The PDK used here is ASAP7 with modified .lib files: the timing, capacitance and power values were changed, while the .lef, .gds and wire RC files are unchanged. All results below are for the modified .lib, and differ from what the original PDK gives.

--- config.mk ---
export PLATFORM = asap7
export DESIGN_NAME = muldiv_arbiter
export DESIGN_NICKNAME = d
export VERILOG_FILES = /design/src/rtl/muldiv_arbiter.sv
export SDC_FILE = /design/constraint.sdc
export NUM_CORES = 1
export LEC_CHECK = 0
export ABC_AREA = 1
export BC_NLDM_LIB_FILES = /design/modified/asap7sc7p5t_AO_RVT_FF_nldm_211120.lib /design/modified/asap7sc7p5t_INVBUF_RVT_FF_nldm_220122.lib /design/modified/asap7sc7p5t_OA_RVT_FF_nldm_211120.lib /design/modified/asap7sc7p5t_SIMPLE_RVT_FF_nldm_211120.lib /design/modified/asap7sc7p5t_SEQ_RVT_FF_nldm_220123.lib
export BUFFER_PORTS_ARGS = -buffer_cell BUFx2_ASAP7_75t_R
export CAP_MARGIN = 20
export CORE_MARGIN = 2
export CORE_UTILIZATION = 39
export CORNER = BC
export CTS_CLUSTER_DIAMETER = 20
export CTS_CLUSTER_SIZE = 10
export DETAILED_ROUTE_END_ITERATION = 10
export GPL_ROUTABILITY_DRIVEN = 0
export GPL_TIMING_DRIVEN = 1
export PLACE_DENSITY = 0.76
export SYNTH_ARGS = -nofsm -noshare
export SYNTH_HDL_FRONTEND = slang
export SYNTH_SLANG_ARGS = --single-unit
export TNS_END_PERCENT = 1
--- constraint.sdc ---
# times in ps, capacitances in fF
create_clock -name clk -period 360 [get_ports clk]
set_clock_uncertainty 20 [all_clocks]
set_input_delay 36 -clock clk [delete_from_list [all_inputs] [get_ports clk]]
set_output_delay 36 -clock clk [all_outputs]
set_load 1 [all_outputs]
--- src/rtl/muldiv_arbiter.sv ---
// Round-robin arbiter and sequencer for the shared multiply/divide unit.
// Optional perf counters: define MULDIV_PERF_CNT_EN.
module muldiv_arbiter #(
  parameter int DATA_W  = 32,
  parameter int ROB_W   = 4,
  parameter int PHY_W   = 6,
  parameter int MUL_LAT = 3
) (
  input  logic              clk,
  input  logic              reset,
  input  logic              flush,
  input  logic              req1_valid,
  input  logic [3:0]        req1_op,
  input  logic [ROB_W-1:0]  req1_rob_idx,
  input  logic [PHY_W-1:0]  req1_phy_dest,
  input  logic [DATA_W-1:0] req1_a,
  input  logic [DATA_W-1:0] req1_b,
  input  logic              req2_valid,
  input  logic [3:0]        req2_op,
  input  logic [ROB_W-1:0]  req2_rob_idx,
  input  logic [PHY_W-1:0]  req2_phy_dest,
  input  logic [DATA_W-1:0] req2_a,
  input  logic [DATA_W-1:0] req2_b,
  output logic              grant1,
  output logic              grant2,
  output logic              md_start,
  output logic              md_abort,
  output logic [3:0]        md_op,
  output logic [DATA_W-1:0] md_a,
  output logic [DATA_W-1:0] md_b,
  input  logic              md_done,
  input  logic [DATA_W-1:0] md_hi,
  input  logic [DATA_W-1:0] md_lo,
  output logic              wb_valid,
  input  logic              wb_ready,
  output logic [ROB_W-1:0]  wb_rob_idx,
  output logic [PHY_W-1:0]  wb_phy_dest,
  output logic [DATA_W-1:0] wb_hi,
  output logic [DATA_W-1:0] wb_lo,
`ifdef MULDIV_PERF_CNT_EN
  output logic [31:0]       perf_busy_cycles,
  output logic [31:0]       perf_conflict_cycles,
`endif
  output logic              busy
);

  typedef enum logic [1:0] {
    S_IDLE    = 2'd0,
    S_START   = 2'd1,
    S_COMPUTE = 2'd2,
    S_HOLD    = 2'd3
  } state_e;

  localparam logic [3:0] OP_DIV  = 4'd3;
  localparam logic [3:0] OP_DIVU = 4'd4;
  localparam logic [3:0] LAT_M1  = 4'(MUL_LAT - 1);

  state_e            state_q, state_d;
  logic              rr_q, rr_d;
  logic [3:0]        cnt_q, cnt_d;
  logic [3:0]        op_q, op_d;
  logic [DATA_W-1:0] a_q, a_d;
  logic [DATA_W-1:0] b_q, b_d;
  logic [ROB_W-1:0]  rob_q, rob_d;
  logic [PHY_W-1:0]  phy_q, phy_d;
  logic [DATA_W-1:0] hi_q, hi_d;
  logic [DATA_W-1:0] lo_q, lo_d;
  logic              is_div;

  assign is_div = (op_q == OP_DIV) || (op_q == OP_DIVU);

  always_comb begin
    state_d  = state_q;
    rr_d     = rr_q;
    cnt_d    = cnt_q;
    op_d     = op_q;
    a_d      = a_q;
    b_d      = b_q;
    rob_d    = rob_q;
    phy_d    = phy_q;
    hi_d     = hi_q;
    lo_d     = lo_q;
    grant1   = 1'b0;
    grant2   = 1'b0;
    md_abort = 1'b0;

    if (state_q == S_IDLE && !flush && !reset) begin
      if (req1_valid && req2_valid) begin
        grant1 = !rr_q;
        grant2 = rr_q;
        rr_d   = !rr_q;
      end else begin
        grant1 = req1_valid;
        grant2 = req2_valid;
      end
    end

    unique case (state_q)
      S_IDLE: begin
        if (grant1) begin
          op_d    = req1_op;
          a_d     = req1_a;
          b_d     = req1_b;
          rob_d   = req1_rob_idx;
          phy_d   = req1_phy_dest;
          state_d = S_START;
        end else if (grant2) begin
          op_d    = req2_op;
          a_d     = req2_a;
          b_d     = req2_b;
          rob_d   = req2_rob_idx;
          phy_d   = req2_phy_dest;
          state_d = S_START;
        end
      end
      S_START: begin
        if (!is_div) cnt_d = LAT_M1;
        state_d = S_COMPUTE;
      end
      S_COMPUTE: begin
        if (is_div ? md_done : (cnt_q == 4'd0)) begin
          hi_d    = md_hi;
          lo_d    = md_lo;
          state_d = S_HOLD;
        end else if (!is_div) begin
          cnt_d = cnt_q - 4'd1;
        end
      end
      S_HOLD: begin
        if (wb_ready) state_d = S_IDLE;
      end
      default: state_d = S_IDLE;
    endcase

    // Flush wins over every transition and drops any captured result.
    if (flush) begin
      state_d  = S_IDLE;
      hi_d     = '0;
      lo_d     = '0;
      md_abort = !reset &&
                 (state_q == S_START || state_q == S_COMPUTE);
    end
  end

  always_ff @(posedge clk) begin
    if (reset) begin
      state_q <= S_IDLE;
      rr_q    <= 1'b0;
      cnt_q   <= '0;
      op_q    <= '0;
      a_q     <= '0;
      b_q     <= '0;
      rob_q   <= '0;
      phy_q   <= '0;
      hi_q    <= '0;
      lo_q    <= '0;
    end else begin
      state_q <= state_d;
      rr_q    <= rr_d;
      cnt_q   <= cnt_d;
      op_q    <= op_d;
      a_q     <= a_d;
      b_q     <= b_d;
      rob_q   <= rob_d;
      phy_q   <= phy_d;
      hi_q    <= hi_d;
      lo_q    <= lo_d;
    end
  end

  assign busy        = (state_q != S_IDLE);
  assign md_start    = (state_q == S_START);
  assign md_op       = op_q;
  assign md_a        = a_q;
  assign md_b        = b_q;
  assign wb_valid    = (state_q == S_HOLD);
  assign wb_rob_idx  = rob_q;
  assign wb_phy_dest = phy_q;
  assign wb_hi       = hi_q;
  assign wb_lo       = lo_q;

`ifdef MULDIV_PERF_CNT_EN
  logic [31:0] pbusy_q, pbusy_d;
  logic [31:0] pconf_q, pconf_d;

  // Saturating; only reset clears them, flush does not.
  always_comb begin
    pbusy_d = pbusy_q;
    pconf_d = pconf_q;
    if (busy && pbusy_q != '1) pbusy_d = pbusy_q + 32'd1;
    if (req1_valid && req2_valid && pconf_q != '1)
      pconf_d = pconf_q + 32'd1;
  end

  always_ff @(posedge clk) begin
    if (reset) begin
      pbusy_q <= '0;
      pconf_q <= '0;
    end else begin
      pbusy_q <= pbusy_d;
      pconf_q <= pconf_d;
    end
  end

  assign perf_busy_cycles     = pbusy_q;
  assign perf_conflict_cycles = pconf_q;
`endif

endmodule

--- asap7_excerpts/config.mk ---
# Excerpt of asap7/config.mk
# The design's config.mk overrides what is set with ?=.
export DONT_USE_CELLS          = *x1p*_ASAP7* *xp*_ASAP7*
export DONT_USE_CELLS          += SDF* ICG*
export IO_PLACER_H             ?= M4
export IO_PLACER_V             ?= M5
export MIN_ROUTING_LAYER       ?= M2
export MIN_CLK_ROUTING_LAYER   ?= M4
export MAX_ROUTING_LAYER       ?= M7
--- asap7_excerpts/tech.lef ---
# Excerpt of asap7/lef/asap7_tech_1x_201209.lef
LAYER M2
  TYPE ROUTING ;
  DIRECTION HORIZONTAL ;
  WIDTH 0.018 ;
  PITCH 0.045 0.036 ;
END M2
LAYER M3
  TYPE ROUTING ;
  DIRECTION VERTICAL ;
  PITCH 0.036 ;
  WIDTH 0.018 ;
END M3
LAYER M4
  TYPE ROUTING ;
  DIRECTION HORIZONTAL ;
  PITCH 0.048 ;
  WIDTH 0.024 ;
END M4
LAYER M5
  TYPE ROUTING ;
  DIRECTION VERTICAL ;
  PITCH 0.048 ;
  WIDTH 0.024 ;
END M5
LAYER M6
  TYPE ROUTING ;
  DIRECTION HORIZONTAL ;
  PITCH 0.064 ;
  WIDTH 0.032 ;
END M6
LAYER M7
  TYPE ROUTING ;
  DIRECTION VERTICAL ;
  PITCH 0.064 ;
  WIDTH 0.032 ;
  TYPE ROUTING ;
  DIRECTION VERTICAL ;
END M7
# Excerpt of asap7/lef/asap7sc7p5t_28_R_1x_220121a.lef
SITE asap7sc7p5t
  CLASS CORE ;
  SIZE 0.054 BY 0.270 ;
END asap7sc7p5t
--- asap7_excerpts/setRC.tcl ---
# Excerpt of asap7/setRC.tcl
# kohm/um and fF/um, for estimates until the routed wires are extracted.
set_layer_rc -layer M2 -resistance 4.62311E-02 -capacitance 1.84542E-01
set_layer_rc -layer M3 -resistance 3.63251E-02 -capacitance 1.53955E-01
set_layer_rc -layer M4 -resistance 2.03083E-02 -capacitance 1.89434E-01
set_layer_rc -layer M5 -resistance 1.93005E-02 -capacitance 1.71593E-01
set_layer_rc -layer M6 -resistance 1.18619E-02 -capacitance 1.76146E-01
set_layer_rc -layer M7 -resistance 1.25311E-02 -capacitance 1.47030E-01
set_wire_rc -signal -resistance 3.23151E-02 -capacitance 1.73323E-01
set_wire_rc -clock -resistance 5.13971E-02 -capacitance 1.44549E-01
--- asap7_excerpts/modified/cells.lib ---
/* modified .lib (not the original values) */
/* An excerpt, not the whole library; the values are the modified ones that the flow read. Cells:
   for some kinds of gate, the type with the most instances after synthesis of the first run. It
   also covers part of the worst setup path after synthesis of the first run. Delay tables are given
   for some arcs of that path, cut to the rows and columns near its slews and loads. Further tables
   are examples, with their first few index points only. Units and nominal conditions, the same in
   each file, are given once. Other cells, attributes and tables are omitted. */
/* /design/modified/asap7sc7p5t_AO_RVT_FF_nldm_211120.lib (modified) */
library (asap7sc7p5t_AO_RVT_FF_nldm_211120) {
  delay_model : table_lookup;
  capacitive_load_unit (1,ff);
  leakage_power_unit : "1pW";
  time_unit : "1ps";
  voltage_unit : "1V";
  nom_voltage : 0.77;
  lu_table_template (delay_template_7x7_x1) {
    variable_1 : input_net_transition;
    variable_2 : total_output_net_capacitance;
  }
  cell (AOI21x1_ASAP7_75t_R) {
    area : 0.11664;
    leakage_power () {
      value : 67.0579;
    }
    pin (Y) {
      direction : output;
      function : "(!A1 * !B) + (!A2 * !B)";
      max_capacitance : 23.04;
      timing () {
        related_pin : "A1";
        timing_sense : negative_unate;
        timing_type : combinational;
        cell_rise (delay_template_7x7_x1) {
          index_1 ("5, 10, 20");
          index_2 ("0.36, 0.72, 1.44");
          values ( \
            "5.01324, 5.88367, 7.54215", \
            "5.80301, 6.77067, 8.45788", \
            "6.88356, 7.99777, 9.98701" \
          );
        }
      }
    }
    pin (A1) {
      direction : input;
      capacitance : 1.48775;
    }
    pin (A2) {
      direction : input;
      capacitance : 1.30772;
    }
    pin (B) {
      direction : input;
      capacitance : 1.48994;
    }
  }
}
/* /design/modified/asap7sc7p5t_INVBUF_RVT_FF_nldm_220122.lib (modified) */
library (asap7sc7p5t_INVBUF_RVT_FF_nldm_211120) {
  lu_table_template (delay_template_7x7_x1) {
    variable_1 : input_net_transition;
    variable_2 : total_output_net_capacitance;
  }
  power_lut_template (power_template_7x7_x1) {
    variable_1 : input_transition_time;
    variable_2 : total_output_net_capacitance;
  }
  cell (BUFx12f_ASAP7_75t_R) {
    area : 0.26244;
    pin (Y) {
      direction : output;
      function : "A";
      max_capacitance : 368.64;
      timing () {
        related_pin : "A";
        timing_sense : positive_unate;
        timing_type : combinational;
        cell_rise (delay_template_7x7_x1) {
          index_1 ("5, 10, 20, 40");
          index_2 ("5.76, 11.52, 23.04");
          values ( \
            "10.4749, 12.1297, 14.991", \
            "11.8282, 13.4794, 16.3382", \
            "14.0427, 15.713, 18.5838", \
            "17.0776, 18.7756, 21.6949" \
          );
        }
      }
    }
    pin (A) {
      direction : input;
      capacitance : 3.17414;
    }
  }
  cell (BUFx2_ASAP7_75t_R) {
    area : 0.0729;
    leakage_power () {
      value : 93.0671;
    }
    pin (Y) {
      direction : output;
      function : "A";
      max_capacitance : 92.16;
    }
    pin (A) {
      direction : input;
      capacitance : 0.703991;
    }
  }
  cell (INVx1_ASAP7_75t_R) {
    area : 0.04374;
    leakage_power () {
      value : 29.0284;
    }
    pin (Y) {
      direction : output;
      function : "!A";
      max_capacitance : 46.08;
      internal_power () {
        related_pin : "A";
        rise_power (power_template_7x7_x1) {
          index_1 ("5, 10, 20");
          index_2 ("0.72, 1.44, 2.88");
          values ( \
            "0.162359, 0.167214, 0.171199", \
            "0.156323, 0.159246, 0.162204", \
            "0.158432, 0.159573, 0.160526" \
          );
        }
      }
    }
    pin (A) {
      direction : input;
      capacitance : 0.676879;
    }
  }
  cell (INVx3_ASAP7_75t_R) {
    area : 0.0729;
    pin (Y) {
      direction : output;
      function : "!A";
      max_capacitance : 92.16;
      timing () {
        related_pin : "A";
        timing_sense : negative_unate;
        timing_type : combinational;
        cell_rise (delay_template_7x7_x1) {
          index_1 ("5, 10, 20, 40");
          index_2 ("1.44, 2.88, 5.76, 11.52");
          values ( \
            "2.51391, 3.27762, 4.77857, 7.75013", \
            "3.20382, 4.20147, 5.77294, 8.78874", \
            "4.1892, 5.49302, 7.55444, 10.752", \
            "5.55185, 7.34338, 10.1173, 14.3169" \
          );
        }
      }
    }
    pin (A) {
      direction : input;
      capacitance : 1.93986;
    }
  }
}
/* /design/modified/asap7sc7p5t_OA_RVT_FF_nldm_211120.lib (modified) */
library (asap7sc7p5t_OA_RVT_FF_nldm_211120) {
  lu_table_template (delay_template_7x7_x1) {
    variable_1 : input_net_transition;
    variable_2 : total_output_net_capacitance;
  }
  cell (OAI21x1_ASAP7_75t_R) {
    area : 0.11664;
    leakage_power () {
      value : 65.9337;
    }
    pin (Y) {
      direction : output;
      function : "(!A1 * !A2) + (!B)";
      max_capacitance : 46.08;
      timing () {
        related_pin : "A1";
        timing_sense : negative_unate;
        timing_type : combinational;
        cell_rise (delay_template_7x7_x1) {
          index_1 ("5, 10");
          index_2 ("0.72, 1.44");
          values ( \
            "7.31914, 9.15844", \
            "8.76434, 10.5748" \
          );
        }
      }
    }
    pin (A1) {
      direction : input;
      capacitance : 1.74729;
    }
    pin (A2) {
      direction : input;
      capacitance : 1.52128;
    }
    pin (B) {
      direction : input;
      capacitance : 1.94423;
    }
  }
}
/* /design/modified/asap7sc7p5t_SIMPLE_RVT_FF_nldm_211120.lib (modified) */
library (asap7sc7p5t_SIMPLE_RVT_FF_nldm_250407) {
  lu_table_template (delay_template_7x7) {
    variable_1 : input_net_transition;
    variable_2 : total_output_net_capacitance;
  }
  power_lut_template (power_template_7x7) {
    variable_1 : input_transition_time;
    variable_2 : total_output_net_capacitance;
  }
  cell (AND2x2_ASAP7_75t_R) {
    area : 0.08748;
    cell_leakage_power : 54.8337;
    leakage_power () {
      value : 54.8337;
    }
    pin (Y) {
      direction : output;
      function : "(A * B)";
      max_capacitance : 92.16;
    }
    pin (A) {
      direction : input;
      capacitance : 0.774772;
    }
    pin (B) {
      direction : input;
      capacitance : 0.790505;
    }
  }
  cell (AND2x4_ASAP7_75t_R) {
    area : 0.1458;
    pin (Y) {
      direction : output;
      function : "(A * B)";
      max_capacitance : 184.32;
      timing () {
        related_pin : "A";
        timing_sense : positive_unate;
        timing_type : combinational;
        cell_fall (delay_template_7x7) {
          index_1 ("5, 10, 20");
          index_2 ("5.76, 11.52");
          values ( \
            "12.7073, 15.6462", \
            "14.0155, 16.9562", \
            "16.5577, 19.5013" \
          );
        }
      }
    }
    pin (A) {
      direction : input;
      capacitance : 1.54576;
    }
    pin (B) {
      direction : input;
      capacitance : 1.4896;
    }
  }
  cell (NAND2x1_ASAP7_75t_R) {
    area : 0.08748;
    cell_leakage_power : 57.688;
    leakage_power () {
      value : 57.688;
    }
    pin (Y) {
      direction : output;
      function : "(!A) + (!B)";
      max_capacitance : 46.08;
      timing () {
        related_pin : "B";
        timing_sense : negative_unate;
        timing_type : combinational;
        cell_fall (delay_template_7x7) {
          index_1 ("5, 10, 20");
          index_2 ("1.44, 2.88");
          values ( \
            "4.89113, 7.07942", \
            "5.95467, 8.18914", \
            "7.36942, 10.2296" \
          );
        }
      }
    }
    pin (A) {
      direction : input;
      capacitance : 1.14372;
    }
    pin (B) {
      direction : input;
      capacitance : 1.14538;
    }
  }
  cell (NOR2x1_ASAP7_75t_R) {
    area : 0.08748;
    cell_leakage_power : 47.2491;
    leakage_power () {
      value : 47.2491;
    }
    pin (Y) {
      direction : output;
      function : "(!A * !B)";
      max_capacitance : 46.08;
      internal_power () {
        related_pin : "B";
        rise_power (power_template_7x7) {
          index_1 ("5, 10");
          index_2 ("0.72, 1.44, 2.88");
          values ( \
            "0.827543, 0.846668, 0.862049", \
            "0.80628, 0.82214, 0.843041" \
          );
        }
      }
    }
    pin (A) {
      direction : input;
      capacitance : 1.10033;
    }
    pin (B) {
      direction : input;
      capacitance : 1.11523;
    }
  }
  cell (NOR2x2_ASAP7_75t_R) {
    area : 0.1458;
    pin (Y) {
      direction : output;
      function : "(!A * !B)";
      max_capacitance : 92.16;
      timing () {
        related_pin : "A";
        timing_sense : negative_unate;
        timing_type : combinational;
        cell_fall (delay_template_7x7) {
          index_1 ("10, 20");
          index_2 ("2.88, 5.76");
          values ( \
            "8.72482, 11.685", \
            "11.067, 14.3547" \
          );
        }
      }
    }
    pin (A) {
      direction : input;
      capacitance : 2.12939;
    }
    pin (B) {
      direction : input;
      capacitance : 2.24885;
    }
  }
  cell (OR2x2_ASAP7_75t_R) {
    area : 0.08748;
    cell_leakage_power : 59.8074;
    leakage_power () {
      value : 59.8074;
    }
    pin (Y) {
      direction : output;
      function : "(A) + (B)";
      max_capacitance : 92.16;
      timing () {
        related_pin : "A";
        timing_sense : positive_unate;
        timing_type : combinational;
        cell_rise (delay_template_7x7) {
          index_1 ("5, 10, 20");
          index_2 ("1.44, 2.88, 5.76");
          values ( \
            "15.4264, 17.9701, 22.4544", \
            "17.112, 19.6491, 24.1417", \
            "20.2888, 22.8258, 27.3065" \
          );
        }
      }
    }
    pin (A) {
      direction : input;
      capacitance : 0.711908;
    }
    pin (B) {
      direction : input;
      capacitance : 0.709332;
    }
  }
  cell (XOR2x2_ASAP7_75t_R) {
    area : 0.16038;
    cell_leakage_power : 146.68;
    leakage_power () {
      value : 146.68;
    }
    pin (Y) {
      direction : output;
      function : "(A * !B) + (!A * B)";
      max_capacitance : 92.16;
      timing () {
        related_pin : "A";
        timing_sense : non_unate;
        timing_type : combinational;
        cell_rise (delay_template_7x7) {
          index_1 ("5, 10");
          index_2 ("1.44, 2.88");
          values ( \
            "15.2561, 16.9635", \
            "16.2252, 17.9353" \
          );
        }
      }
    }
    pin (A) {
      direction : input;
      capacitance : 1.29457;
    }
    pin (B) {
      direction : input;
      capacitance : 1.40626;
    }
  }
}
/* /design/modified/asap7sc7p5t_SEQ_RVT_FF_nldm_220123.lib (modified) */
library (asap7sc7p5t_SEQ_RVT_FF_nldm_220123) {
  lu_table_template (delay_template_7x7) {
    variable_1 : input_net_transition;
    variable_2 : total_output_net_capacitance;
  }
  power_lut_template (passive_power_template_7x1) {
    variable_1 : input_transition_time;
  }
  cell (DFFHQNx1_ASAP7_75t_R) {
    area : 0.2916;
    leakage_power () {
      value : 128.093;
    }
    pin (QN) {
      direction : output;
      function : "IQN";
      max_capacitance : 46.08;
      timing () {
        related_pin : "CLK";
        timing_sense : non_unate;
        timing_type : rising_edge;
        cell_fall (delay_template_7x7) {
          index_1 ("5, 10, 20");
          index_2 ("5.76, 11.52, 23.04");
          values ( \
            "49.9212, 64.5511, 91.5359", \
            "51.4345, 66.0497, 93.0507", \
            "54.1201, 68.7654, 95.7376" \
          );
        }
      }
    }
    pin (CLK) {
      direction : input;
      capacitance : 0.589871;
      internal_power () {
        when : "(!D * !QN)";
        fall_power (passive_power_template_7x1) {
          index_1 ("5, 10");
          values ( \
            "0.795632, 0.78921" \
          );
        }
      }
    }
    pin (D) {
      direction : input;
      capacitance : 0.702125;
    }
    ff (IQN,IQNN) {
      clocked_on : "CLK";
      next_state : "!D";
    }
  }
}
# results with the modified .lib
### Word level (Yosys, flattened, before mapping)

Index checks and enable logic that the tools add are counted.

| storage, ports and cells | value |
|---|---|
| bits of input ports | 227 |
| logic and storage cells | 67 |
| bits in registers | 149 |

| cells by class | value |
|---|---|
| multiplexer cells | 25 |
| eq/ne operators | 11 |
| reductions and logical operators | 20 |
| add/subtract/negate cells | 1 |

Operator list:

| kind | number |
|---|---|
| $mux 32 | 4 |
| $mux 4 | 7 |
| $mux 6 | 2 |
| $mux 2 | 4 |
| $ne 2x2->1 const B | 4 |
| $pmux 2 s4 | 1 |
| $pmux 4 s2 | 1 |
| $mux 1 | 6 |
| $reduce_and 2->1 | 3 |
| $reduce_bool 2->1 | 3 |
| $eq 2x2->1 const B | 2 |
| $eq 4x2->1 const B | 1 |
| $eq 4x3->1 const B | 1 |
| $logic_and 1x1->1 | 4 |
| $logic_not 4->1 | 1 |
| $reduce_and 4->1 | 1 |
| $sub 4x1->4 const B | 1 |
| $logic_not 1->1 | 3 |
| $ne 3x3->1 const B | 1 |
| $reduce_and 3->1 | 1 |
| $eq 2x1->1 const B | 1 |
| $logic_not 2->1 | 1 |
| $logic_or 1x1->1 | 2 |
| $ne 2x1->1 const B | 1 |
| $reduce_or 2->1 | 1 |

### Logic depth before layout (Yosys ltp)

Gate-level depths: netlist of the first run.

| depth | value |
|---|---|
| depth after elaboration | 7 |
| gate-level depth with buffers | 11 |
| depth with buffers taken out | 9 |

### Least setup slack after synthesis of the first run

Ideal clock, no wire load.

| path | value |
|---|---|
| kind | flip-flop to flip-flop |
| start | register state_q[1] |
| end | register b_q[0], in the netlist md_b[0] |
| library setup time | 14.2 ps |
| path slack | 174.5 ps |
| arrival time | 151.3 ps |
| data required time | 325.8 ps |
| stages on the path, launching flop included | 11 |
| path through | DFFHQNx1 -> NAND2x2 -> NOR2x2 -> AND2x4 -> INVx3 -> NAND2x2 -> INVx3 -> BUFx12f -> BUFx12f -> NAND2x1 -> AOI21x1 |

| between the ends | value |
|---|---|
| cells in the longest elaborated chain, start to end | 6 |
| elaborated cells between the ends (all ways) | 8 |
| classes of those cells | 3 x mux; 5 x reduce/logical |

RTL lines:

| element | line | source |
|---|---|---|
| start, declared | 58 | `state_e state_q, state_d;` |
| start signal, assigned | 158 | `state_q <= state_d;` |
| $logic_not 2->1 * | 87, 98 |  |
| $logic_and 1x1->1 (2 in series) | 87 | `if (state_q == S_IDLE && !flush && !reset) begin` |
| $mux 1 | 87 |  |
| $reduce_bool 2->1 (no line) | n/a |  |
| $reduce_and 2->1 (no line) | n/a |  |
| end signal, assigned | 152 | `b_q <= '0;` |
| end signal, assigned | 163 | `b_q <= b_d;` |
| end, declared | 63 | `logic [DATA_W-1:0] b_q, b_d;` |

Mark *: on every way between the ends. The rest lies on a longest branch, timed or not.
A chain may end at the register's enable or synchronous reset.

### Worst setup path in the final report of the first run

| path | value |
|---|---|
| start | register state_q[1] |
| end | output port grant2 |

| between the ends | value |
|---|---|
| cells in the longest elaborated chain, start to end | 4 |

RTL lines:

| element | line | source |
|---|---|---|
| $logic_not 2->1 | 87 |  |
| $logic_and 1x1->1 (2 in series) | 87 |  |
| $mux 1 | 87 |  |
| end, declared | 25 | `output logic grant2,` |

No other way between the ends.

### Cells and area after synthesis of the first run, for the excerpt's cell types

Cells by type:

| cell | number | area of all instances (µm²) |
|---|---|---|
| INVx1 | 236 | 10.323 |
| DFFHQNx1 | 149 | 43.448 |
| NOR2x1 | 122 | 10.673 |
| NAND2x1 | 100 | 8.748 |
| AOI21x1 | 85 | 9.914 |
| BUFx2 | 33 | 2.406 |
| BUFx12f | 11 | 2.887 |
| AND2x2 | 9 | 0.787 |
| OAI21x1 | 8 | 0.933 |
| NOR2x2 | 6 | 0.875 |
| INVx3 | 2 | 0.146 |
| XOR2x2 | 1 | 0.160 |
| AND2x4 | 1 | 0.146 |
| OR2x2 | 1 | 0.087 |
| types not in the excerpt (10) | 167 | 19.114 |
| total | 931 | 110.648 |

### Slew, load and delay along the worst setup path after synthesis of the first run

Ideal clock, no wire load.

| start of the path | value |
|---|---|
| kind | flip-flop to flip-flop |
| launch clock arrival | 0.0 ps |

Arc by arc:

| cell | arc | edge in and out | slew at the input (ps) | load capacitance (fF) | arc delay (ps) |
|---|---|---|---|---|---|
| DFFHQNx1 | CLK->QN | rise->fall | 0.0 | 6.18 | 49.5 |
| NAND2x2 | A->Y | fall->rise | 39.7 | 4.37 | 16.4 |
| NOR2x2 | A->Y | rise->fall | 18.7 | 5.18 | 13.4 |
| AND2x4 | A->Y | fall->fall | 16.3 | 7.78 | 16.7 |
| INVx3 | A->Y | fall->rise | 10.1 | 3.85 | 4.7 |
| NAND2x2 | B->Y | rise->fall | 6.0 | 1.94 | 4.4 |
| INVx3 | A->Y | fall->rise | 6.4 | 7.40 | 5.9 |
| BUFx12f | A->Y | rise->rise | 9.5 | 15.50 | 14.3 |
| BUFx12f | A->Y | rise->rise | 11.3 | 11.44 | 13.8 |
| NAND2x1 | B->Y | rise->fall | 9.3 | 1.49 | 5.9 |
| AOI21x1 | A1->Y | fall->rise | 7.6 | 0.70 | 6.3 |

| at the end point | value |
|---|---|
| arrival time | 151.3 ps |
| data required time | 325.8 ps |
| path slack | 174.5 ps |

# results with the modified .lib
==> metrics.md, run 1 <==
| Metric | Value |
|---|---|
| TritonCTS clock tree | done |
| GRT overflow | 0 |
| Worst EP required | ~300 ps |
| R2r startpoint | state_q[1]$_SDFFE_PP0P_ |
| DIE AREA | approximately 430 µm² |
| RSZ-0062 raised after global routing | no |
| Vias per cell | a little under 6 |
| Worst Hold Class | input port to flip-flop |
| Total CTS buffers | 17 |
| Top-area cell type share of the netlist area | 39.3% |
| Critical path launch point type | flip-flop |
| Worst VDD drop | between 4 and 5 mV |
| Yosys cell types | 24 |
| Pleak | between 100 and 150 nW |
| Post-synthesis sequential area ratio | 39.3% |
| Slew @ Worst Pin | 209 ps |
| Critical path launch point | state_q[1]$_SDFFE_PP0P_ |
| Period Utilization, post-route | 91.7% |
| Yosys top cell by area | DFFHQNx1 |
| Starting DRT DRC Count | 178 |
| PD cells | around 11000 mW/mm² |
| Root Buffer | BUFx4 |
| FF+latch count, synth | about 150 |
| Placed inst area | between 100 and 150 µm² |
| Post-layout nets | roughly 2100 |
| Sink Count | about 150 |
| CP endpoint | grant2 |
| Mean area per synthesized cell | between 0.1 and 0.15 µm² |
| DRC | 0 |
| Tot GR Track Use | approximately a tenth |
| DRT Pass-1 Iters | 4 |
| FILL cells | ~1100 |
| Worst-Skew Late Latency | roughly 60 ps |
| Count leader, synth | INVx1 |
| Clock slew at reported path FFs | ~13 ps |
| Endpoints failing hold | 9 |
| Cts repair resizes | 0 |
| Crit Path Class | flip-flop to output pin |
| Core Rows | 61 |
| Layout cell share with drive strength beyond 1 | 56.2% |
| R2R depth | 10 |
| R2r setup slk | around 68 ps |
| Die Y-Extent | roughly 21 µm |
| Mapped Cells | 931 |
| WL per Instance | 1.98 µm |
| Vias | roughly 12000 |
| Total Neg Setup Slack | 0 ps |
| Failing checks | hold timing |
| Final setup fails | 0 |
| Normalized max-slew margin | between 30% and 40% |
| Mapped cell area | between 100 and 150 µm² |
| Largest family of logic cells by synthesized area | compound AO/OA/AOI/OAI gates |
| Synth-to-Final Area Change | 71.8% |
| Endpoint class of the critical path | output pin |
| Run status | finished with violations |
| Net Switching | between 0.5 and 0.6 mW |
| Drt total wl | around 4000 µm |
| Simple-Gate Fraction of Synth Area | 21.1% |
| Core Footprint | between 200 and 300 µm² |
| Logic gate share of total power | 23.3% |
| Min-delay src | req2_b[10] |
| Fin crit period | 330 ps |
| Switching Fraction | 25.7% |
| Ys async rst share | 0% |
| Max Slew Vio Count | 0 |
| Global-route wire length before repair | roughly 5100 µm |
| Largest net degree at the start of global routing | 83 |
| Adder-cell area share of the yosys netlist | 0% |
| I/O Pins | 375 |
| CTS Buffer Depth | 2 |
| Post-CTS setup buffer count | 0 |
| Synth top cells by count | 236 x INVx1, 149 x DFFHQNx1, 122 x NOR2x1, 100 x NAND2x1, 85 x AOI21x1 |
| Xor/xnor share of the synthesized area | less than 1% |
| Syn Nets | 1158 |
| Antenna Nets Post-Route | 0 |
| Compound-cell area share of the yosys netlist | about a quarter |
| Dpl hpwl | approximately 2400 µm |
| Fin area | approximately 190 µm² |
| Clk network pwr share | ~41% |
| Diode count | 0 |
| WHS | -23.2 ps |
| Most area-consuming cells after synthesis | DFFHQNx1 39%, NOR2x1 9.6%, INVx1 9.3% |
| Max cap viols | 0 |
| Main flop type after synthesis | DFFHQNx1 |
| Reg-to-Reg End | md_b[15]$_SDFFE_PP0P_ |
| Int Pwr | 1.52 mW |
| Design Power | around 2 mW |
| Reg power frac | between 30% and 40% |
| Finished Core Util | 69.0% |
| CP Max Fanout | 79 |
| CP arrival | roughly 270 ps |
| Initial Utilization | 40.1% |
| Max Clock Freq | approximately 3.0 GHz |
| Htree depth | 4 |
| Vias in the first global route | 9730 |
| PortBufs | ~370 |
| CTS Hold Bufs | 286 |
| Die width | roughly 21 µm |
| Yosys warns | 1 |
## worst min-delay path by stage
| stage | end | slack (ps) | cells past startpoint |
|---|---|---|---|
| after floorplan | wb_hi[2]$_SDFFE_PP0P_ | 18 | 2 |
| after global placement | md_b[26]$_SDFFE_PP0P_ | 20 | 3 |
| after detailed placement | md_b[25]$_SDFFE_PP0P_ | 20 | 3 |
| after CTS | md_a[2]$_SDFFE_PP0P_ | -30 | 4 |
| after global routing | md_b[10]$_SDFFE_PP0P_ | -25 | 4 |
| final | md_b[10]$_SDFFE_PP0P_ | -23 | 4 |
## cells by family after synthesis
kind of cell | count (synthesis)
and+or+nand+nor | 251
AOI/OAI and AO/OA | 234
buffers and inverters | 296
xor gates and xnor gates | 1
DFF | 149
## cell usage in the layout, fill, tap and decap left out, types with 9 or more instances in the layout
cell,instances
AND2x2,9
BUFx2,1004
INVx1,236
NAND2x1,100
AO21x1,57
DFFHQNx1,149
BUFx10,16
AO22x1,78
AOI21x1,85
NOR2x1,122
## metal layers
| layer | up-vias | global-route usage [%] | routed length, µm |
|---|---|---|---|
| M7 | - | 0 | 3 |
| M5 | 2 | 4.02 | 269 |
| M1 | 4786 | - | - |
| M2 | 5939 | 17.5 | 1190 |
| M3 | 888 | 17.6 | 1960 |
| M4 | 244 | 6.91 | 626 |
| M6 | 2 | 0 | 0 |
## state kept, by name, summed over array words and instances, names as in the netlist
register	cells
md_b	32
rr_q	1
wb_lo	32
wb_phy_dest	6
state_q	2
wb_hi	32
cnt_q	4
md_a	32
md_op	4
wb_rob_idx	4
## power groups by stage
stage | registers [mW] | clock network, mW | logic [mW]
CTS | 0.723 | 0.850 | 0.353
global placement | 0.745 | 0 | 0.282
finish | 0.723 | 0.846 | 0.477
detailed placement | 0.745 | 0 | 0.283
floorplan | 0.744 | 0 | 0.172
global route | 0.724 | 0.869 | 0.490
## area by class of cell
class,count,area (µm²),share of cell area [%]
sequential,149,43.4,22.9
tap,122,3.56,1.87
inverter,243,10.8,5.66
multi-input combinational,486,50.2,26.4
clock buffer,18,3.69,1.94
clock inverter,13,3.85,2.02
timing repair buffer,1013,74.6,39.3
## through the flow
stage	cells	setup WS (ps)
after global routing	2044	41.6
final	2044	30.0
after floorplan	931	174
after global placement	1381	113
after detailed placement	1381	113
after CTS	1698	76.7
## critical path: stages, from the launching register on
cell and delay [ps]:
DFFHQNx1 53, NAND2x2 17, NOR2x2 14, NAND2x2 13, INVx2 15, BUFx2 38
No activity file was read; power rests on OpenSTA's default activity.
==> run 2: changes to the inputs <==
--- a/config.mk
+++ b/config.mk
@@ -7,7 +7,7 @@
 export LEC_CHECK = 0
 export ABC_AREA = 1
 export BC_NLDM_LIB_FILES = /design/modified/asap7sc7p5t_AO_RVT_FF_nldm_211120.lib /design/modified/asap7sc7p5t_INVBUF_RVT_FF_nldm_220122.lib /design/modified/asap7sc7p5t_OA_RVT_FF_nldm_211120.lib /design/modified/asap7sc7p5t_SIMPLE_RVT_FF_nldm_211120.lib /design/modified/asap7sc7p5t_SEQ_RVT_FF_nldm_220123.lib
-export BUFFER_PORTS_ARGS = -buffer_cell BUFx2_ASAP7_75t_R
+export BUFFER_PORTS_ARGS = -buffer_cell BUFx4_ASAP7_75t_R
 export CAP_MARGIN = 20
 export CORE_MARGIN = 2
 export CORE_UTILIZATION = 39
# results with the modified .lib
==> run 2 against run 1 <==
  * Critical path depth down 1
  * Maximum frequency up 2.0%
  * Setup slack better by 6.6 ps
  * Clock-buffer cell count up 2
  * First-iteration DRC count down 42%
  * Power up 6.7%
  * Final area up 4.3%
  * The flow finishes with violations (slew limit)
  * Sequential share of layout area down 0.94 points
  * Via count down 1.1%
==> metrics.md, run 2 (synthesized netlist as in run 1, its figures left out) <==
| Metric | Value |
|---|---|
| PD cells | about 11000 mW/mm² |
| Drt total wl | a little over 4000 µm |
| Diode count | 0 |
| Clk network pwr share | around two fifths |
| CP arrival | 267 ps |
| Dpl hpwl | 2540 µm |
| Endpoints failing hold | 0 |
| DRC | 0 |
| Slew @ Worst Pin | roughly 380 ps |
| Core Rows | a little over 60 |
| Vias | 11725 |
| Period Utilization, post-route | between 80% and 90% |
| Sink Count | 149 |
| CP Max Fanout | 80 |
| Total CTS buffers | 17 |
| Worst VDD drop | approximately 5 mV |
| Net Switching | roughly 0.53 mW |
| Critical path launch point type | flip-flop |
| Endpoint class of the critical path | output pin |
| RSZ-0062 raised after global routing | no |
| Vias per cell | about 6 |
| Total Neg Setup Slack | 0 ps |
| Commonest non-fill, non-tap cells in the layout | 593 x BUFx2, 375 x BUFx4, 236 x INVx1 |
| Vias in the first global route | 9902 |
| WL per Instance | about 2.0 µm |
| Max Clock Freq | 3.09 GHz |
| TritonCTS clock tree | done |
| Finished Core Util | 71.9% |
| Starting DRT DRC Count | 103 |
| Largest net degree at the start of global routing | a little over 80 |
| DRT Pass-1 Iters | 4 |
| Layout cell share with drive strength beyond 1 | approximately 55% |
| Run status | finished with violations |
| Reg power frac | 33.1% |
| Root Buffer | BUFx4 |
| Design Power | roughly 2.2 mW |
| Max Slew Vio Count | between 40 and 50 |
| I/O Pins | 375 |
| Worst-Skew Late Latency | 64 ps |
| Core Footprint | 276 µm² |
| Worst EP required | approximately 300 ps |
| Fin area | around 200 µm² |
| Die width | around 21 µm |
| Die Y-Extent | 20.8 µm |
| CTS Buffer Depth | 2 |
| Clock slew at reported path FFs | ~15 ps |
| Placed inst area | between 100 and 150 µm² |
| Fin crit period | 323 ps |
| Initial Utilization | between 40 and 50% |
| Final setup fails | 0 |
| Int Pwr | ~1.7 mW |
| Post-layout nets | about 2100 |
| Pleak | 127 nW |
| Switching Fraction | about a quarter |
| GRT overflow | 0 |
| Cts repair resizes | 0 |
| Crit Path Class | flip-flop to output pin |
| Tot GR Track Use | about a tenth |
| Worst Hold Class | input port to flip-flop |
| Max cap viols | 0 |
| Antenna Nets Post-Route | 0 |
| Failing checks | slew limit |
| Synth-to-Final Area Change | 79.2% |
| Global-route wire length before repair | 5280 µm |
| Normalized max-slew margin | -18.5% |
| Logic gate share of total power | between 20% and 30% |
| PortBufs | roughly 370 |
| Htree depth | 4 |
| Commonest non-fill, non-tap cell in the layout | BUFx2 |
| DIE AREA | roughly 430 µm² |
run 2: cell types whose count changed in the layout (fill, tap and decap cells not counted), moves of 2 or more:
cell / change
BUFx2: -411
BUFx3: +4
BUFx4: +374
CKINVDCx8: -2
run 2: routing by layer:
layer / wire (µm) / part of all wire (%) / track usage (%) / vias to the layer above
M5: 265 / 6.5 / 4.40 / 6
M4: 645 / 16 / 7.56 / 232
M6: 0 / 0 / 0 / 2
M3: 1960 / 48 / 18.1 / 872
M1: - / - / - / 4717
M7: 0 / 0 / 0 / -
M2: 1210 / 30 / 17.6 / 5896
run 2: path summary, 6_finish.rpt:
check / from / endpoint / slack, ps / cells after the start
worst min-delay path: md_hi[0] / wb_hi[0]$_SDFFE_PP0P_ / 1 / 6
worst max-delay path: state_q[1]$_SDFFE_PP0P_ / grant1 / 37 / 4
worst max register to register: state_q[1]$_SDFFE_PP0P_ / md_b[14]$_SDFFE_PP0P_ / 87 / 9
worst min register to register: md_a[16]$_SDFFE_PP0P_ / md_a[16]$_SDFFE_PP0P_ / 21 / 3
run 2: final cells by class:
cell class	instances	area, µm²
Clock buffer	20	4.18
Clock inverter	12	3.56
Fill cell	1103	77.4
Inverter	243	10.8
Multi-Input combinational cell	486	50.2
Sequential cell	149	43.4
Tap cell	122	3.56
Timing Repair Buffer	978	82.6
run 2: power groups by stage:
stage / clock network, mW / registers (mW) / logic, mW
2_1_floorplan: 0 / 0.744 / 0.172
3_3_place_gp: 0 / 0.745 / 0.357
3_5_place_dp: 0 / 0.745 / 0.359
4_1_cts: 0.907 / 0.724 / 0.442
5_1_grt: 0.930 / 0.723 / 0.570
6_report: 0.905 / 0.723 / 0.556
run 2: critical path: stages, from the launching register on:
cell and delay, ps:
DFFHQNx1 54, NAND2x2 17, NOR2x2 14, AND2x4 19, BUFx4 46
run 2: through the flow:
| step | hold slack (ps) | std cells | setup slack [ps] |
|---|---|---|---|
| finish | 1.34 | 2010 | 36.6 |
| CTS | -24.2 | 1701 | 88.5 |
| floorplan | 18.0 | 931 | 174 |
| global placement | 20.1 | 1385 | 119 |
| global route | -0.128 | 2010 | 41.2 |
| detailed placement | 20.1 | 1385 | 114 |
run 2: repair_timing:
item | in CTS | in global routing
hold endpoints to repair | 145 | 65
setup endpoints to repair | 0 | 0
hold buffers | 284 | 309
setup buffers | 0 | 0
==> run 3: changes to the inputs <==
--- a/config.mk
+++ b/config.mk
@@ -10,14 +10,14 @@
 export BUFFER_PORTS_ARGS = -buffer_cell BUFx4_ASAP7_75t_R
 export CAP_MARGIN = 20
 export CORE_MARGIN = 2
-export CORE_UTILIZATION = 39
+export CORE_UTILIZATION = 36
 export CORNER = BC
 export CTS_CLUSTER_DIAMETER = 20
 export CTS_CLUSTER_SIZE = 10
 export DETAILED_ROUTE_END_ITERATION = 10
 export GPL_ROUTABILITY_DRIVEN = 0
 export GPL_TIMING_DRIVEN = 1
-export PLACE_DENSITY = 0.76
+export PLACE_DENSITY = 0.72
 export SYNTH_ARGS = -nofsm -noshare
 export SYNTH_HDL_FRONTEND = slang
 export SYNTH_SLANG_ARGS = --single-unit
# results with the modified .lib
==> run 3 against run 2 <==
  * Register-to-register slack worse by 15 ps
  * The flow now finishes without violations
  * Routed wire length shrank 4.3%
  * Final area down 0.52%
  * Core utilization shrank 6.5 points
  * Combinational power about the same
  * Critical path type unchanged
  * Global-route usage decreased by 0.80 points
  * Die area up 6.7%
  * Clock power rose by 12%
  * First-iteration DRC count up 83%
==> metrics.md, run 3 (synthesized netlist as in run 1, its figures left out) <==
| Metric | Value |
|---|---|
| Synth-to-Final Area Change | 78.3% |
| Diode count | 0 |
| Core Rows | 64 |
| Vias per cell | around 5.7 |
| PortBufs | 374 |
| Worst EP required | 304 ps |
| Root Buffer | BUFx4 |
| Dpl ws | 114 ps |
| Die Y-Extent | between 20 and 25 µm |
| Net Switching | 0.481 mW |
| Clk network pwr share | about 44% |
| Antenna Nets Post-Route | 0 |
| Max Slew Vio Count | 0 |
| I/O Pins | 375 |
| DRC | 0 |
| Tot GR Track Use | 8.83% |
| WL per Instance | 1.94 µm |
| Crit Path Class | flip-flop to output pin |
| Largest net degree at the start of global routing | just over 80 |
| Worst VDD drop | approximately 5.4 mV |
| TritonCTS clock tree | done |
| Starting DRT DRC Count | 188 |
| Post-CTS setup buffer count | 0 |
| Worst Hold Class | input port to flip-flop |
| Design Power | between 2 and 2.5 mW |
| Pleak | between 100 and 150 nW |
| GRT overflow | 0 |
| CTS Hold Bufs | 289 |
| Die width | between 20 and 25 µm |
| Critical path launch point type | flip-flop |
| Global-route wire length before repair | ~5200 µm |
| CTS Buffer Depth | 2 |
| Endpoint class of the critical path | output pin |
| Fin area | approximately 200 µm² |
| Worst-Skew Late Latency | just over 60 ps |
| Final setup fails | 0 |
| DRT Pass-1 Iters | 4 |
| Period Utilization, post-route | approximately 95% |
| Normalized max-slew margin | between 20% and 30% |
| Drt total wl | roughly 3900 µm |
| Run status | finished, final reports clean |
| Critical path launch point | state_q[1]$_SDFFE_PP0P_ |
| Layout cell share with drive strength beyond 1 | a little under three fifths |
| Initial Utilization | between 30% and 40% |
| Clock slew at reported path FFs | between 10 and 15 ps |
| Sink Count | around 150 |
| Fin crit period | roughly 340 ps |
| Slew @ Worst Pin | approximately 230 ps |
| Switching Fraction | between 20% and 30% |
| Commonest non-fill, non-tap cells in the layout | 590 x BUFx2, 375 x BUFx4, 236 x INVx1 |
| Max cap viols | 0 |
| Total CTS buffers | 17 |
| Final WS setup | roughly 18 ps |
| Core Footprint | 301 µm² |
| CP arrival | 286 ps |
| Int Pwr | roughly 1.8 mW |
| CP Max Fanout | 80 |
| Max Clock Freq | 2.92 GHz |
| R2r startpoint | state_q[1]$_SDFFE_PP0P_ |
| DIE AREA | 464 µm² |
| Total Neg Setup Slack | 0 ps |
| Logic gate share of total power | roughly 24% |
| Min-delay src | req1_b[12] |
| FILL cells | between 1000 and 1500 |
| Vias in the first global route | roughly 9900 |
| RSZ-0062 raised after global routing | no |
| Placed inst area | about 150 µm² |
| Htree depth | 4 |
| Dpl hpwl | 2510 µm |
| Reg power frac | 31.6% |
| Cts repair resizes | 0 |
| Commonest non-fill, non-tap cell in the layout | BUFx2 |
| PD cells | about 12000 mW/mm² |
| Endpoints failing hold | 0 |
| Post-layout nets | 2098 |
| Vias | 11514 |
==> run 3: cell types whose count changed in the layout (fill, tap and decap cells not counted), sizes merged <==
cell	delta
CKINVDC	-9
BUF	+2
INV	+2
==> run 3: worst max-delay path, cell delays in order (launching register included) <==
cell      delay, ps
DFFHQNx1         54
NAND2x2          17
NOR2x2           14
AND2x4           18
BUFx4            51
==> run 3: power groups by stage <==
stage	clock [mW]	sequential [mW]	combinational [mW]
after floorplan	0	0.744	0.172
after global placement	0	0.745	0.359
after detailed placement	0	0.745	0.360
after CTS	1.02	0.724	0.446
after global routing	1.04	0.724	0.568
final	1.01	0.724	0.553
==> run 3: routing by layer <==
layer / GRT usage (%) / vias up / routed length, µm
M2: 16.2 / 5792 / 1200
M3: 17.2 / 795 / 1850
M4: 6.45 / 219 / 598
M6: 0 / 0 / 0
M7: 0 / - / 0
M1: - / 4708 / -
M5: 3.58 / 0 / 252
==> run 3: final cells by class <==
type / instances / area, µm² / share of cell area, %
Timing Repair Buffer: 974 / 82.8 / 42.0
Multi-Input combinational cell: 486 / 50.2 / 25.4
Sequential cell: 149 / 43.4 / 22.0
Inverter: 243 / 10.8 / 5.45
Clock buffer: 26 / 5.64 / 2.86
Tap cell: 128 / 3.73 / 1.89
Clock inverter: 5 / 0.729 / 0.370
==> run 3: worst paths after layout <==
kind	endpoint	slack [ps]	cells past startpoint
max	grant1	18	4
min	md_b[12]$_SDFFE_PP0P_	2	6
min reg2reg	md_b[12]$_SDFFE_PP0P_	21	3
max reg2reg	wb_rob_idx[2]$_SDFFE_PP0P_	71	9
==> run 3: metrics by stage <==
stage	util [%]	hold slack, ps	cells
CTS	58.0	-27.7	1709
floorplan	-	18.0	931
global placement	48.9	20.0	1389
global route	65.4	-0.0323	2011
detailed placement	48.9	20.2	1389
finish	65.4	2.35	2011
